===== src/rtl/sram_access_controller.sv =====
// Bus-cycle sequencer between the 68k asynchronous bus and four 32K-word SRAM blocks.
// Latches the qualified cycle, sequences enables/strobes over programmable waits, returns DTACK.
module sram_access_controller #(
    parameter int unsigned READ_WAIT  = 1,
    parameter int unsigned WRITE_WAIT = 1
) (
    input  logic        Clock,
    input  logic        Reset_L,
    input  logic [16:0] Address,
    input  logic        SRamSelect_H,
    input  logic        AS_L,
    input  logic        UDS_L,
    input  logic        LDS_L,
    input  logic        WE_L,
    output logic [3:0]  BlockEn_H,
    output logic [14:0] SRamAddr,
    output logic        OE_H,
    output logic [1:0]  ByteWE_H,
    output logic        DtackOut_L
);

    localparam logic [1:0] ST_IDLE = 2'd0;
    localparam logic [1:0] ST_WAIT = 2'd1;
    localparam logic [1:0] ST_ACK  = 2'd2;

    localparam logic [3:0] RD_LOAD = 4'(READ_WAIT);
    localparam logic [3:0] WR_LOAD = 4'(WRITE_WAIT);

    logic [1:0] state;
    logic [3:0] cnt;
    logic [1:0] blk;
    logic       is_write;
    logic [1:0] lanes;
    logic       start;
    logic       active;

    assign start  = !AS_L && SRamSelect_H && (!UDS_L || !LDS_L);
    assign active = (state == ST_WAIT) || (state == ST_ACK);

    always_ff @(posedge Clock or negedge Reset_L) begin
        if (!Reset_L) begin
            state    <= ST_IDLE;
            cnt      <= '0;
            blk      <= '0;
            SRamAddr <= '0;
            is_write <= 1'b0;
            lanes    <= '0;
        end else begin
            case (state)
                ST_IDLE: begin
                    if (start) begin
                        SRamAddr <= Address[14:0];
                        blk      <= Address[16:15];
                        is_write <= !WE_L;
                        lanes    <= {!UDS_L, !LDS_L};
                        cnt      <= WE_L ? RD_LOAD : WR_LOAD;
                        state    <= ST_WAIT;
                    end
                end
                ST_WAIT: begin
                    // Abort takes priority over the wait count; DTACK is never issued.
                    if (AS_L) begin
                        cnt   <= '0;
                        state <= ST_IDLE;
                    end else if (cnt == 4'd0) begin
                        state <= ST_ACK;
                    end else begin
                        cnt <= cnt - 4'd1;
                    end
                end
                ST_ACK: begin
                    if (AS_L) begin
                        state <= ST_IDLE;
                    end
                end
                default: state <= ST_IDLE;
            endcase
        end
    end

    always_comb begin
        BlockEn_H = '0;
        if (active) begin
            BlockEn_H[blk] = 1'b1;
        end
    end

    // Write strobes drop on entry to ACK so the write closes with address still stable.
    assign OE_H       = active && !is_write;
    assign ByteWE_H   = (state == ST_WAIT && is_write) ? lanes : 2'b00;
    assign DtackOut_L = (state != ST_ACK);

endmodule


===== config.mk =====
export PLATFORM = ihp-sg13g2
export DESIGN_NAME = sram_access_controller
export DESIGN_NICKNAME = d
export VERILOG_FILES = /design/src/rtl/sram_access_controller.sv
export SDC_FILE = /design/constraint.sdc
export NUM_CORES = 1
export LEC_CHECK = 0
export ABC_AREA = 0
export BUFFER_PORTS_ARGS = -buffer_cell sg13g2_buf_1
export CAP_MARGIN = 10
export CORE_AREA = 20 20 86 89
export CTS_CLUSTER_SIZE = 7
export DETAILED_ROUTE_END_ITERATION = 10
export DIE_AREA = 0 0 106 109
export PLACE_DENSITY = 0.82
export SETUP_SLACK_MARGIN = 0.5
export SLEW_MARGIN = 30
export SYNTH_ARGS = -nofsm -noshare
export SYNTH_HDL_FRONTEND = slang
export SYNTH_SLANG_ARGS = --single-unit

===== constraint.sdc =====
create_clock -name Clock -period 1.75 [get_ports Clock]
set_input_delay 0.175 -clock Clock [delete_from_list [all_inputs] [get_ports Clock]]
set_output_delay 0.175 -clock Clock [all_outputs]
set_load 0.005 [all_outputs]

# --- Word-level counts from Yosys, hierarchy flattened ---
# Cells that the tools add are included.
totals:
  word_cells: 47
  regBits: 26
  out_inout_bits: 23
op_classes:
  n_mux: 13
  reduce_logical: 18
  n_lt_le_gt_ge: 2
  add_sub_neg: 1
  eq_ne: 7
ops:
  columns: ["operator", "n"]
  rows:
  - ["two-way mux 4 bit", 4]
  - ["two-way mux 2 bit", 5]
  - ["case mux 4 bit (2 select lines)", 1]
  - ["inequality test 2 bit (second input constant)", 3]
  - ["inequality test 3 bit (second input constant)", 2]
  - ["case mux 2 bit (3 select lines)", 1]
  - ["AND reduction 3 bit", 2]
  - ["logical AND 1 bit", 5]
  - ["zero test 1 bit", 5]
  - ["zero test 4 bit", 1]
  - ["subtractor 4 x 1 -> 4 bit (second input constant)", 1]
  - ["less-than comparator 2 x 3 -> 1 bit (second input constant)", 1]
  - ["demux 1 bit (select 2 bit)", 1]
  - ["== test 2 x 1 -> 1 bit (second input constant)", 1]
  - ["== test 2 bit (second input constant)", 1]
  - ["greater-or-equal comparator 2 x 1 -> 1 bit (second input constant)", 1]
  - ["zero test 2 bit", 1]
  - ["logical OR 1 bit", 2]
  - ["AND reduction 2 bit", 1]
  - ["nonzero test 2 bit", 1]
  - ["two-way mux 1 bit", 1]

# --- Logic depth before layout (Yosys ltp) ---
# Gate-level depths: netlist of the first run.
logic_depth:
  ltp_word: 5
  depth_mapped: 6
  mapped_depth_nobuf: 4

# --- Least setup slack after synthesis of the first run ---
# Ideal clock, no wire load.
synth_path:
  path_type: "input port to flip-flop"
  startpoint: "input SRamSelect_H"
  endpoint: "register blk[0]"
  required_ns: 1.632
  path_buffers: 2
  stages: 5
  setup_slack_ns: 0.977
  t_arrival_ns: 0.655
  cell_sequence: "nor2b_2 -> nand3_1 -> buf_4 -> buf_8 -> mux2_1"
synth_between:
  elab_chain_cells: 3
synth_rtl:
  columns: ["item", "line_no", "text"]
  rows:
  - ["from (decl)", "10", "input logic SRamSelect_H,"]
  - ["logical AND 1 bit (2 in series)", "37", "assign start = !AS_L && SRamSelect_H && (!UDS_L || !LDS_L);"]
  - ["AND reduction 2 bit (no source line)", null, null]
  - ["to (signal assigned)", "53", "blk <= Address[16:15];"]
  - ["to (decl)", "31", "logic [1:0] blk;"]
# No other way between the ends.
# A chain may end at the register's enable or synchronous reset.

# --- Worst setup path in the final report of the first run ---
layout_path:
  startpoint: "register state[1]"
  endpoint: "register SRamAddr[1]"
layout_between:
  elab_chain_cells: 2
layout_rtl:
  columns: ["item", "line_no", "text"]
  rows:
  - ["from (decl)", "29", "logic [1:0] state;"]
  - ["from (signal assigned)", "42", "state <= ST_IDLE;"]
  - ["from (signal assigned)", "57", "state <= ST_WAIT;"]
  - ["from (signal assigned)", "64", "state <= ST_IDLE;"]
  - ["zero test 2 bit", "49", "case (state)"]
  - ["AND reduction 2 bit (no source line)", null, null]
  - ["to (signal assigned)", "52", "SRamAddr <= Address[14:0];"]
  - ["to (decl)", "16", "output logic [14:0] SRamAddr,"]
# No other way between the ends.

==> results of run 1 <==
sequential cells by signal, summed over array words and instances, names as in the netlist:
signal,count
SRamAddr,15
blk,2
cnt,4
is_write,1
lanes,2
state,2
logic make-up (layout without fill, tap and decap cells):
group,count (synthesis),count (layout),synth area share
AO/OA/AOI/OAI,12,12,0.05525
multiplexers,17,17,0.1491
AND/OR/NAND/NOR,30,30,0.1342
flip-flops,26,26,0.6158
buffers and inverters,9,67,0.04561
per-layer routing:
| layer | vias to the layer above | GRT usage |
|---|---|---|
| Metal3 | 2 | 0.07451 |
| Metal4 | 0 | 0 |
| Metal5 | - | 0 |
| Metal1 | 457 | - |
| Metal2 | 379 | 0.1365 |
repair_timing:
| action | CTS | global route |
|---|---|---|
| setup buffers | 0 | 2 |
| resized for setup | 0 | 1 |
| endpoints found under the setup margin | 0 | 5 |
metrics by stage:
step                area [um^2]    util  power [mW]
global placement           2384  0.5642       1.439
CTS                        2440  0.5775       1.627
detailed placement         2384  0.5642       1.459
finish                     2459  0.5818       1.615
global route               2459  0.5818       1.703
floorplan                  2068       -       1.310
layout make-up:
class                      instances  area [um^2]  share of cell area
clock buffer                       5        45.36             0.01845
clock inverter                     2        10.89            0.004428
inverter                           6        32.66             0.01328
multi-input combinational         59        704.0              0.2863
sequential                        26         1274              0.5181
timing repair buffer              54        391.9              0.1594
power by group through the flow:
| stage | registers (mW) | clock network [mW] | logic (mW) |
|---|---|---|---|
| after global placement | 1.13 | 0 | 0.310 |
| final | 1.12 | 0.176 | 0.318 |
| after CTS | 1.12 | 0.182 | 0.323 |
| after floorplan | 1.12 | 0 | 0.188 |
| after global routing | 1.14 | 0.206 | 0.358 |
| after detailed placement | 1.14 | 0 | 0.323 |
worst max-delay path, stage by stage (launching register included):
cell,delay (ns)
dfrbpq_1,0.23
nor2_1,0.07
nand3_1,0.28
buf_1,0.25
mux2_1,0.17
final timing paths:
path                           from           end  cells past startpoint
max reg2reg                state[1]   SRamAddr[1]                      4
max                        state[1]   SRamAddr[1]                      4
min reg2reg                lanes[1]      lanes[1]                      2
max in group asynchronous   Reset_L  SRamAddr[10]                      2
min                            WE_L      is_write                      2
min in group asynchronous   Reset_L  SRamAddr[11]                      1
synth_stat cells (2+ instances only):
library cell   n
nand2_1        6
inv_1          6
nor2_1         5
mux2_1        17
and3_1         2
dfrbpq_1      26
nand3_1        3
a21oi_1        3
o21ai_1        7
nor2b_2        2
buf_8          2
nor3_1         6
nor2b_1        3
layout by cell type, fill, tap and decap left out, drive strengths merged:
| cell | netlist | routed |
|---|---|---|
| buf | 3 | 59 |
| dfrbpq | 26 | 26 |
| mux2 | 17 | 17 |
| inv | 6 | 8 |
| o21ai | 7 | 7 |
| nor3 | 7 | 7 |
| nand2 | 6 | 6 |
| nor2 | 5 | 5 |
| nor2b | 5 | 5 |
| a21oi | 3 | 3 |
| nand3 | 3 | 3 |
| and3 | 2 | 2 |
| or2 | 1 | 1 |
| a21o | 1 | 1 |
| or3 | 1 | 1 |
| a22oi | 1 | 1 |
==> impl_summary.txt, run 1 <==
----------------------------------------------------
[Outcome]
  Run status ... finished clean

[Synth]
  Library cell occupying the most area in the post-synthesis netlist ... dfrbpq_1
  Cells taking the most area after synthesis ... dfrbpq_1 (62%), mux2_1 (15%), o21ai_1 (3.1%)
  Distinct cell type count of the synthesized netlist ... 19
  Warnings, synthesis ... 1
  Number of cells produced by synthesis ... 94
  Post-synthesis instance area ... 0.002068 mm^2
  Synthesized netlist net count ... 118
  Area fraction of the dominant cell type after synthesis ... 0.6158
  Post-synthesis sequential element count ... 26
  Syn avg cell area ... 22.00 um^2
  Post-synthesis sequential area ratio ... 0.6158
  Dominant register cell in the synthesized netlist ... dfrbpq_1

[Drt]
  Metal3 wire len ... 1650 um
  Detailed-route wire length per cell ... 26.01 um
  DR top layer ... Metal4
  Pre-Repair DR Iteration Count ... 4
  DRC violation count after routing ... 0
  Total number of vias ... 838
  Number of antenna-violating nets in the routed design ... 0
  Metal2 wire length ... 2299 um
  Total Metal4 wirelength after detailed routing ... 4 um
  Routed wire length ... 3954 um
  Via-per-instance ratio ... 5.513
  DRC violation total after the first TritonRoute iteration ... 53

[Power and ir drop]
  Share of total power in sequential cells ... 0.694
  Sw frac ... 0.2097
  Pleak ... 121.4 nW
  Total net switching power ... 0.3388 mW
  Power per cell area ... 657.0 mW/mm^2
  Portion of total power attributed to combinational logic ... 0.197
  Clk pwr share ... 0.109
  Peak supply drop ... 2.945 mV
  Internal power component ... 1.276 mW

[Clocking]
  Cell chosen for the clock root ... buf_2
  Number of buffers added by the clock tree synthesis step ... 5
  Maximum clock path buffer count ... 2
  H-tree level count ... 2
  Worst skew pair latency ... 0.20 ns
  Clock tree sinks ... 26
  Clock-pin slew on the worst setup and hold paths ... 0.07 ns
  CTS tree ... done
  Quantity of hold-fixing buffers added after cts ... 0

[Die]
  Starting density of the core ... 0.4895
  Die Span X ... 106 um
  Die span in y ... 109 um
  Full die area ... 0.01155 mm^2
  Top-level I/O count ... 47
  Tapcell count ... 0
  Number of placement rows ... 17
  Core region area ... 0.004226 mm^2

[Global routing]
  Wire length of the first global-routing pass ... 6055 um
  Number of global-route vias before repair ... 880
  Initial antenna violation count ... 0
  Overall track demand over capacity in global routing ... 0.05108
  Global route total overflow ... 0
  Pin count of the biggest net entering global routing ... 9

[Timing]
  Pins over their fanout limit ... 0
  Final Hold Viols ... 0
  Number of max-slew violations in the final report ... 0
  Post-route fraction of the period consumed by the critical path ... 0.6396
  Slew at the pin closest to its max-slew limit ... 0.3022 ns
  Final clock skew ... 0.004099 ns
  Setup ws final ... 0.6308 ns
  Finish-stage setup viols ... 0
  Min Hold Slack ... 0.1116 ns
  Unrepaired setup endpoints after global routing ... false
  Achievable clock frequency ... 893.5 MHz
  Worst slew margin relative to its limit ... 0.8795
  Setup TNS ... 0 ns
  Minimum period implied by the final worst setup slack ... 1.119 ns

[Layout]
  Final antenna diode count ... 0
  NumNets Final ... 176
  Layout overhead on the synthesized area ... 18.86%
  Layout filler cell count ... 229
  Fraction of layout instances using a drive strength above 1 ... 0.05921
  Non-filler instance count after layout ... 152

[Setup path]
  Critical path class ... reg -> reg
  Category of the worst setup path capture point ... register
  Required time worst endpoint ... 1.84 ns
  Maximum fanout encountered on the critical timing path ... 8
  Data arrival time at the worst-slack endpoint ... 1.21 ns
  R2r setup slk ... 0.63 ns
  Crit path launch type ... register

[Placement]
  Number of port buffers ... 46
  Routability-driven placement congestion ratio ... 0.5483
  Post-Place Worst Slack ... 0.5574 ns
  Cell Count Post-Placement ... 143
  HPWL after detailed placement ... 3323 um

[Run]
  Max-cap violations ... 0

[Hold path]
  Kind of path behind the tightest hold check ... in -> reg

----------------------------------------------------
Note: power is estimated with default switching activity, not from simulation.
==> run 2: changes to the inputs <==
==> constraint.sdc (replaced) <==
create_clock -name Clock -period 1.05 [get_ports Clock]
set_input_delay 0.105 -clock Clock [delete_from_list [all_inputs] [get_ports Clock]]
set_output_delay 0.105 -clock Clock [all_outputs]
set_load 0.005 [all_outputs]
==> run 2 against run 1 <==
- largest power group unchanged
- clock skew about the same
- hold slack worse by 0.068 ns
- power up 91%
==> impl_summary.txt, run 2 (synthesis results as in run 1) <==
----------------------------------------------------
[Die]
  Die span in y ... 109 um (unchanged)
  Starting density of the core ... 0.4895 (unchanged)
  Die Span X ... 106 um (unchanged)
  Top-level I/O count ... 47 (unchanged)
  Core region area ... 0.004226 mm^2 (unchanged)
  Tapcell count ... 0 (unchanged)
  Number of placement rows ... 17 (unchanged)
  Full die area ... 0.01155 mm^2 (unchanged)

[Drt]
  Number of antenna-violating nets in the routed design ... 0 (unchanged)
  Detailed-route wire length per cell ... 24.83 um (-4.5%)
  Via-per-instance ratio ... 5.287 (-4.1%)
  DRC violation total after the first TritonRoute iteration ... 53 (unchanged)
  Pre-Repair DR Iteration Count ... 4 (unchanged)
  Total number of vias ... 994 (+19%)
  DRC violation count after routing ... 0 (unchanged)
  Routed wire length ... 4668 um (+18%)

[Timing]
  Final Hold Viols ... 0 (unchanged)
  Final clock skew ... 0.003903 ns (-0.0001961 ns)
  Number of max-slew violations in the final report ... 0 (unchanged)
  Unrepaired setup endpoints after global routing ... true
  Post-route fraction of the period consumed by the critical path ... 0.9052
  Pins over their fanout limit ... 0 (unchanged)
  Worst slew margin relative to its limit ... 0.9132 (+0.03366)
  Setup TNS ... 0 ns (unchanged)
  Achievable clock frequency ... 1052 MHz
  Minimum period implied by the final worst setup slack ... 0.9505 ns
  Slew at the pin closest to its max-slew limit ... 0.2177 ns (-0.08441 ns)
  Finish-stage setup viols ... 0 (unchanged)

[Setup path]
  Required time worst endpoint ... 0.94 ns (-0.90 ns)
  Data arrival time at the worst-slack endpoint ... 0.85 ns (-0.36 ns)
  Category of the worst setup path capture point ... output port
  Reg2Reg Depth ... 6 (+2)
  Critical path class ... reg -> out
  Ordered cell list for the critical path ... buf_1 -> nor2b_2 -> nor2_2 -> nor3_2 -> buf_2
  Crit path launch type ... register
  Worst stage delay on the critical path ... 0.22 ns (-0.06 ns)
  Master of the slowest instance on the critical path ... dfrbpq_2
  FF-to-FF End ... SRamAddr[3]
  Maximum fanout encountered on the critical timing path ... 5 (-3)
  R2r setup slk ... 0.13 ns (-0.50 ns)
  Worst reg2reg startpoint ... state[1]

[Power and ir drop]
  Clk pwr share ... 0.104 (-0.005)
  Peak supply drop ... 8.272 mV (+180%)
  Pleak ... 103.0 nW (-15%)
  Sw frac ... 0.2279 (+0.01813)
  Internal power component ... 2.377 mW (+86%)
  Portion of total power attributed to combinational logic ... 0.290 (+0.093)
  Share of total power in sequential cells ... 0.607 (-0.087)
  Total net switching power ... 0.7014 mW (+110%)
  Power per cell area ... 1048 mW/mm^2 (+59%)
  Total power after layout ... 3.078 mW (+91%)

[Layout]
  Layout filler cell count ... 184 (-20%)
  Final antenna diode count ... 0 (unchanged)
  Largest register FFs ... 15 (unchanged)
  Most flops, register ... SRamAddr
  Layout overhead on the synthesized area ... 42.02%
  Most frequent cells in the layout ... buf_1 (61), buf_2 (29), dfrbpq_1 (21)
  NumNets Final ... 211 (+20%)
  Fraction of layout instances using a drive strength above 1 ... 0.2926 (+0.2333)
  Post-route standard cell area excluding fillers ... 0.002938 mm^2 (+19%)
  Most common library cell in the layout ignoring fill and taps ... buf_1
  Top flop regs ... SRamAddr x15, cnt x4
  Non-filler instance count after layout ... 188 (+24%)
  Utilization after layout ... 0.6951 (+0.1134)

[Placement]
  Cell Count Post-Placement ... 146 (+2.1%)
  Number of port buffers ... 46 (unchanged)
  Routability-driven placement congestion ratio ... 0.5840 (+6.5%)
  HPWL after detailed placement ... 3294 um (-0.88%)
  Post-detailed-placement cell area ... 0.002459 mm^2 (+3.1%)

[Global routing]
  Pin count of the biggest net entering global routing ... 9 (unchanged)
  Initial antenna violation count ... 0 (unchanged)
  Wire length of the first global-routing pass ... 6825 um (+13%)
  Number of global-route vias before repair ... 1024 (+16%)
  Global route total overflow ... 0 (unchanged)
  Overall track demand over capacity in global routing ... 0.05576 (+0.004684)

[Clocking]
  Worst skew pair latency ... 0.20 ns (about the same)
  Number of buffers added by the clock tree synthesis step ... 5 (unchanged)
  Maximum clock path buffer count ... 2 (unchanged)
  Cell chosen for the clock root ... buf_2
  CTS tree ... done
  Quantity of hold-fixing buffers added after cts ... 0 (unchanged)
  Clock-pin slew on the worst setup and hold paths ... 0.08 ns (about the same)
  H-tree level count ... 2 (unchanged)
  Clock tree sinks ... 26 (unchanged)

[Run]
  Max-cap violations ... 0 (unchanged)

[Hold path]
  Hold path start ... WE_L
  Kind of path behind the tightest hold check ... in -> reg
  Worst Hold Path EP ... is_write
  Cell depth of the worst hold path ... 2 (unchanged)

[Outcome]
  Run status ... finished clean

----------------------------------------------------
==> run 2: routing by layer <==
layer   global-route usage  routed length, um
Metal3             0.08347               1903
Metal2              0.1463               2702
Metal5                   0                  0
Metal4                   0                 61
==> run 2: layout make-up <==
cell class | instances | area, um^2 | area share
clock buffers | 6 | 52.62 | 0.01791
clock inverters | 2 | 10.89 | 0.003706
inverters | 6 | 32.66 | 0.01112
multi-input cells | 59 | 765.7 | 0.2607
flip-flops and latches | 26 | 1283 | 0.4367
repair buffers | 89 | 792.9 | 0.2699
==> run 2: power by group through the flow <==
stage	registers [mW]	logic, mW	clock network (mW)
floorplan	1.88	0.355	0
global placement	1.90	0.544	0
detailed placement	1.91	0.561	0
CTS	1.86	0.819	0.322
global route	1.89	0.968	0.355
finish	1.87	0.891	0.319
==> run 2: how the worst max path moves through the flow <==
| stage | start | endpoint | slack [ns] | cells past startpoint |
|---|---|---|---|---|
| after detailed placement | AS_L | blk[1] | 0.11 | 6 |
| after floorplan | state[0] | blk[0] | 0.28 | 5 |
| after global placement | AS_L | blk[1] | 0.14 | 6 |
| final | state[0] | BlockEn_H[1] | 0.1 | 5 |
| after global routing | state[0] | ByteWE_H[1] | 0.02 | 4 |
| after CTS | state[0] | ByteWE_H[1] | 0.07 | 4 |
==> run 2: what timing repair did <==
action / 4_1_cts / 5_1_grt
gates resized for setup: 34 / 7
setup buffers: 26 / 8
pin swaps: 1 / 1
hold endpoints to repair: 0 / 0
setup endpoints to repair: 49 / 49
==> run 2: through the flow <==
step	setup slack, ns	hold WS [ns]
5_1_grt	0.02203	0.01820
3_5_place_dp	0.1081	0.2587
6_report	0.09949	0.04310
4_1_cts	0.07497	0.03480
3_3_place_gp	0.1411	0.2477
2_1_floorplan	0.2838	0.1608
==> run 2: worst max-delay path, delay by kind of cell, from the launching register on <==
kind,cells,cell delay [ns]
simple gates,3,0.25
flops,1,0.22
buf+inv,2,0.17
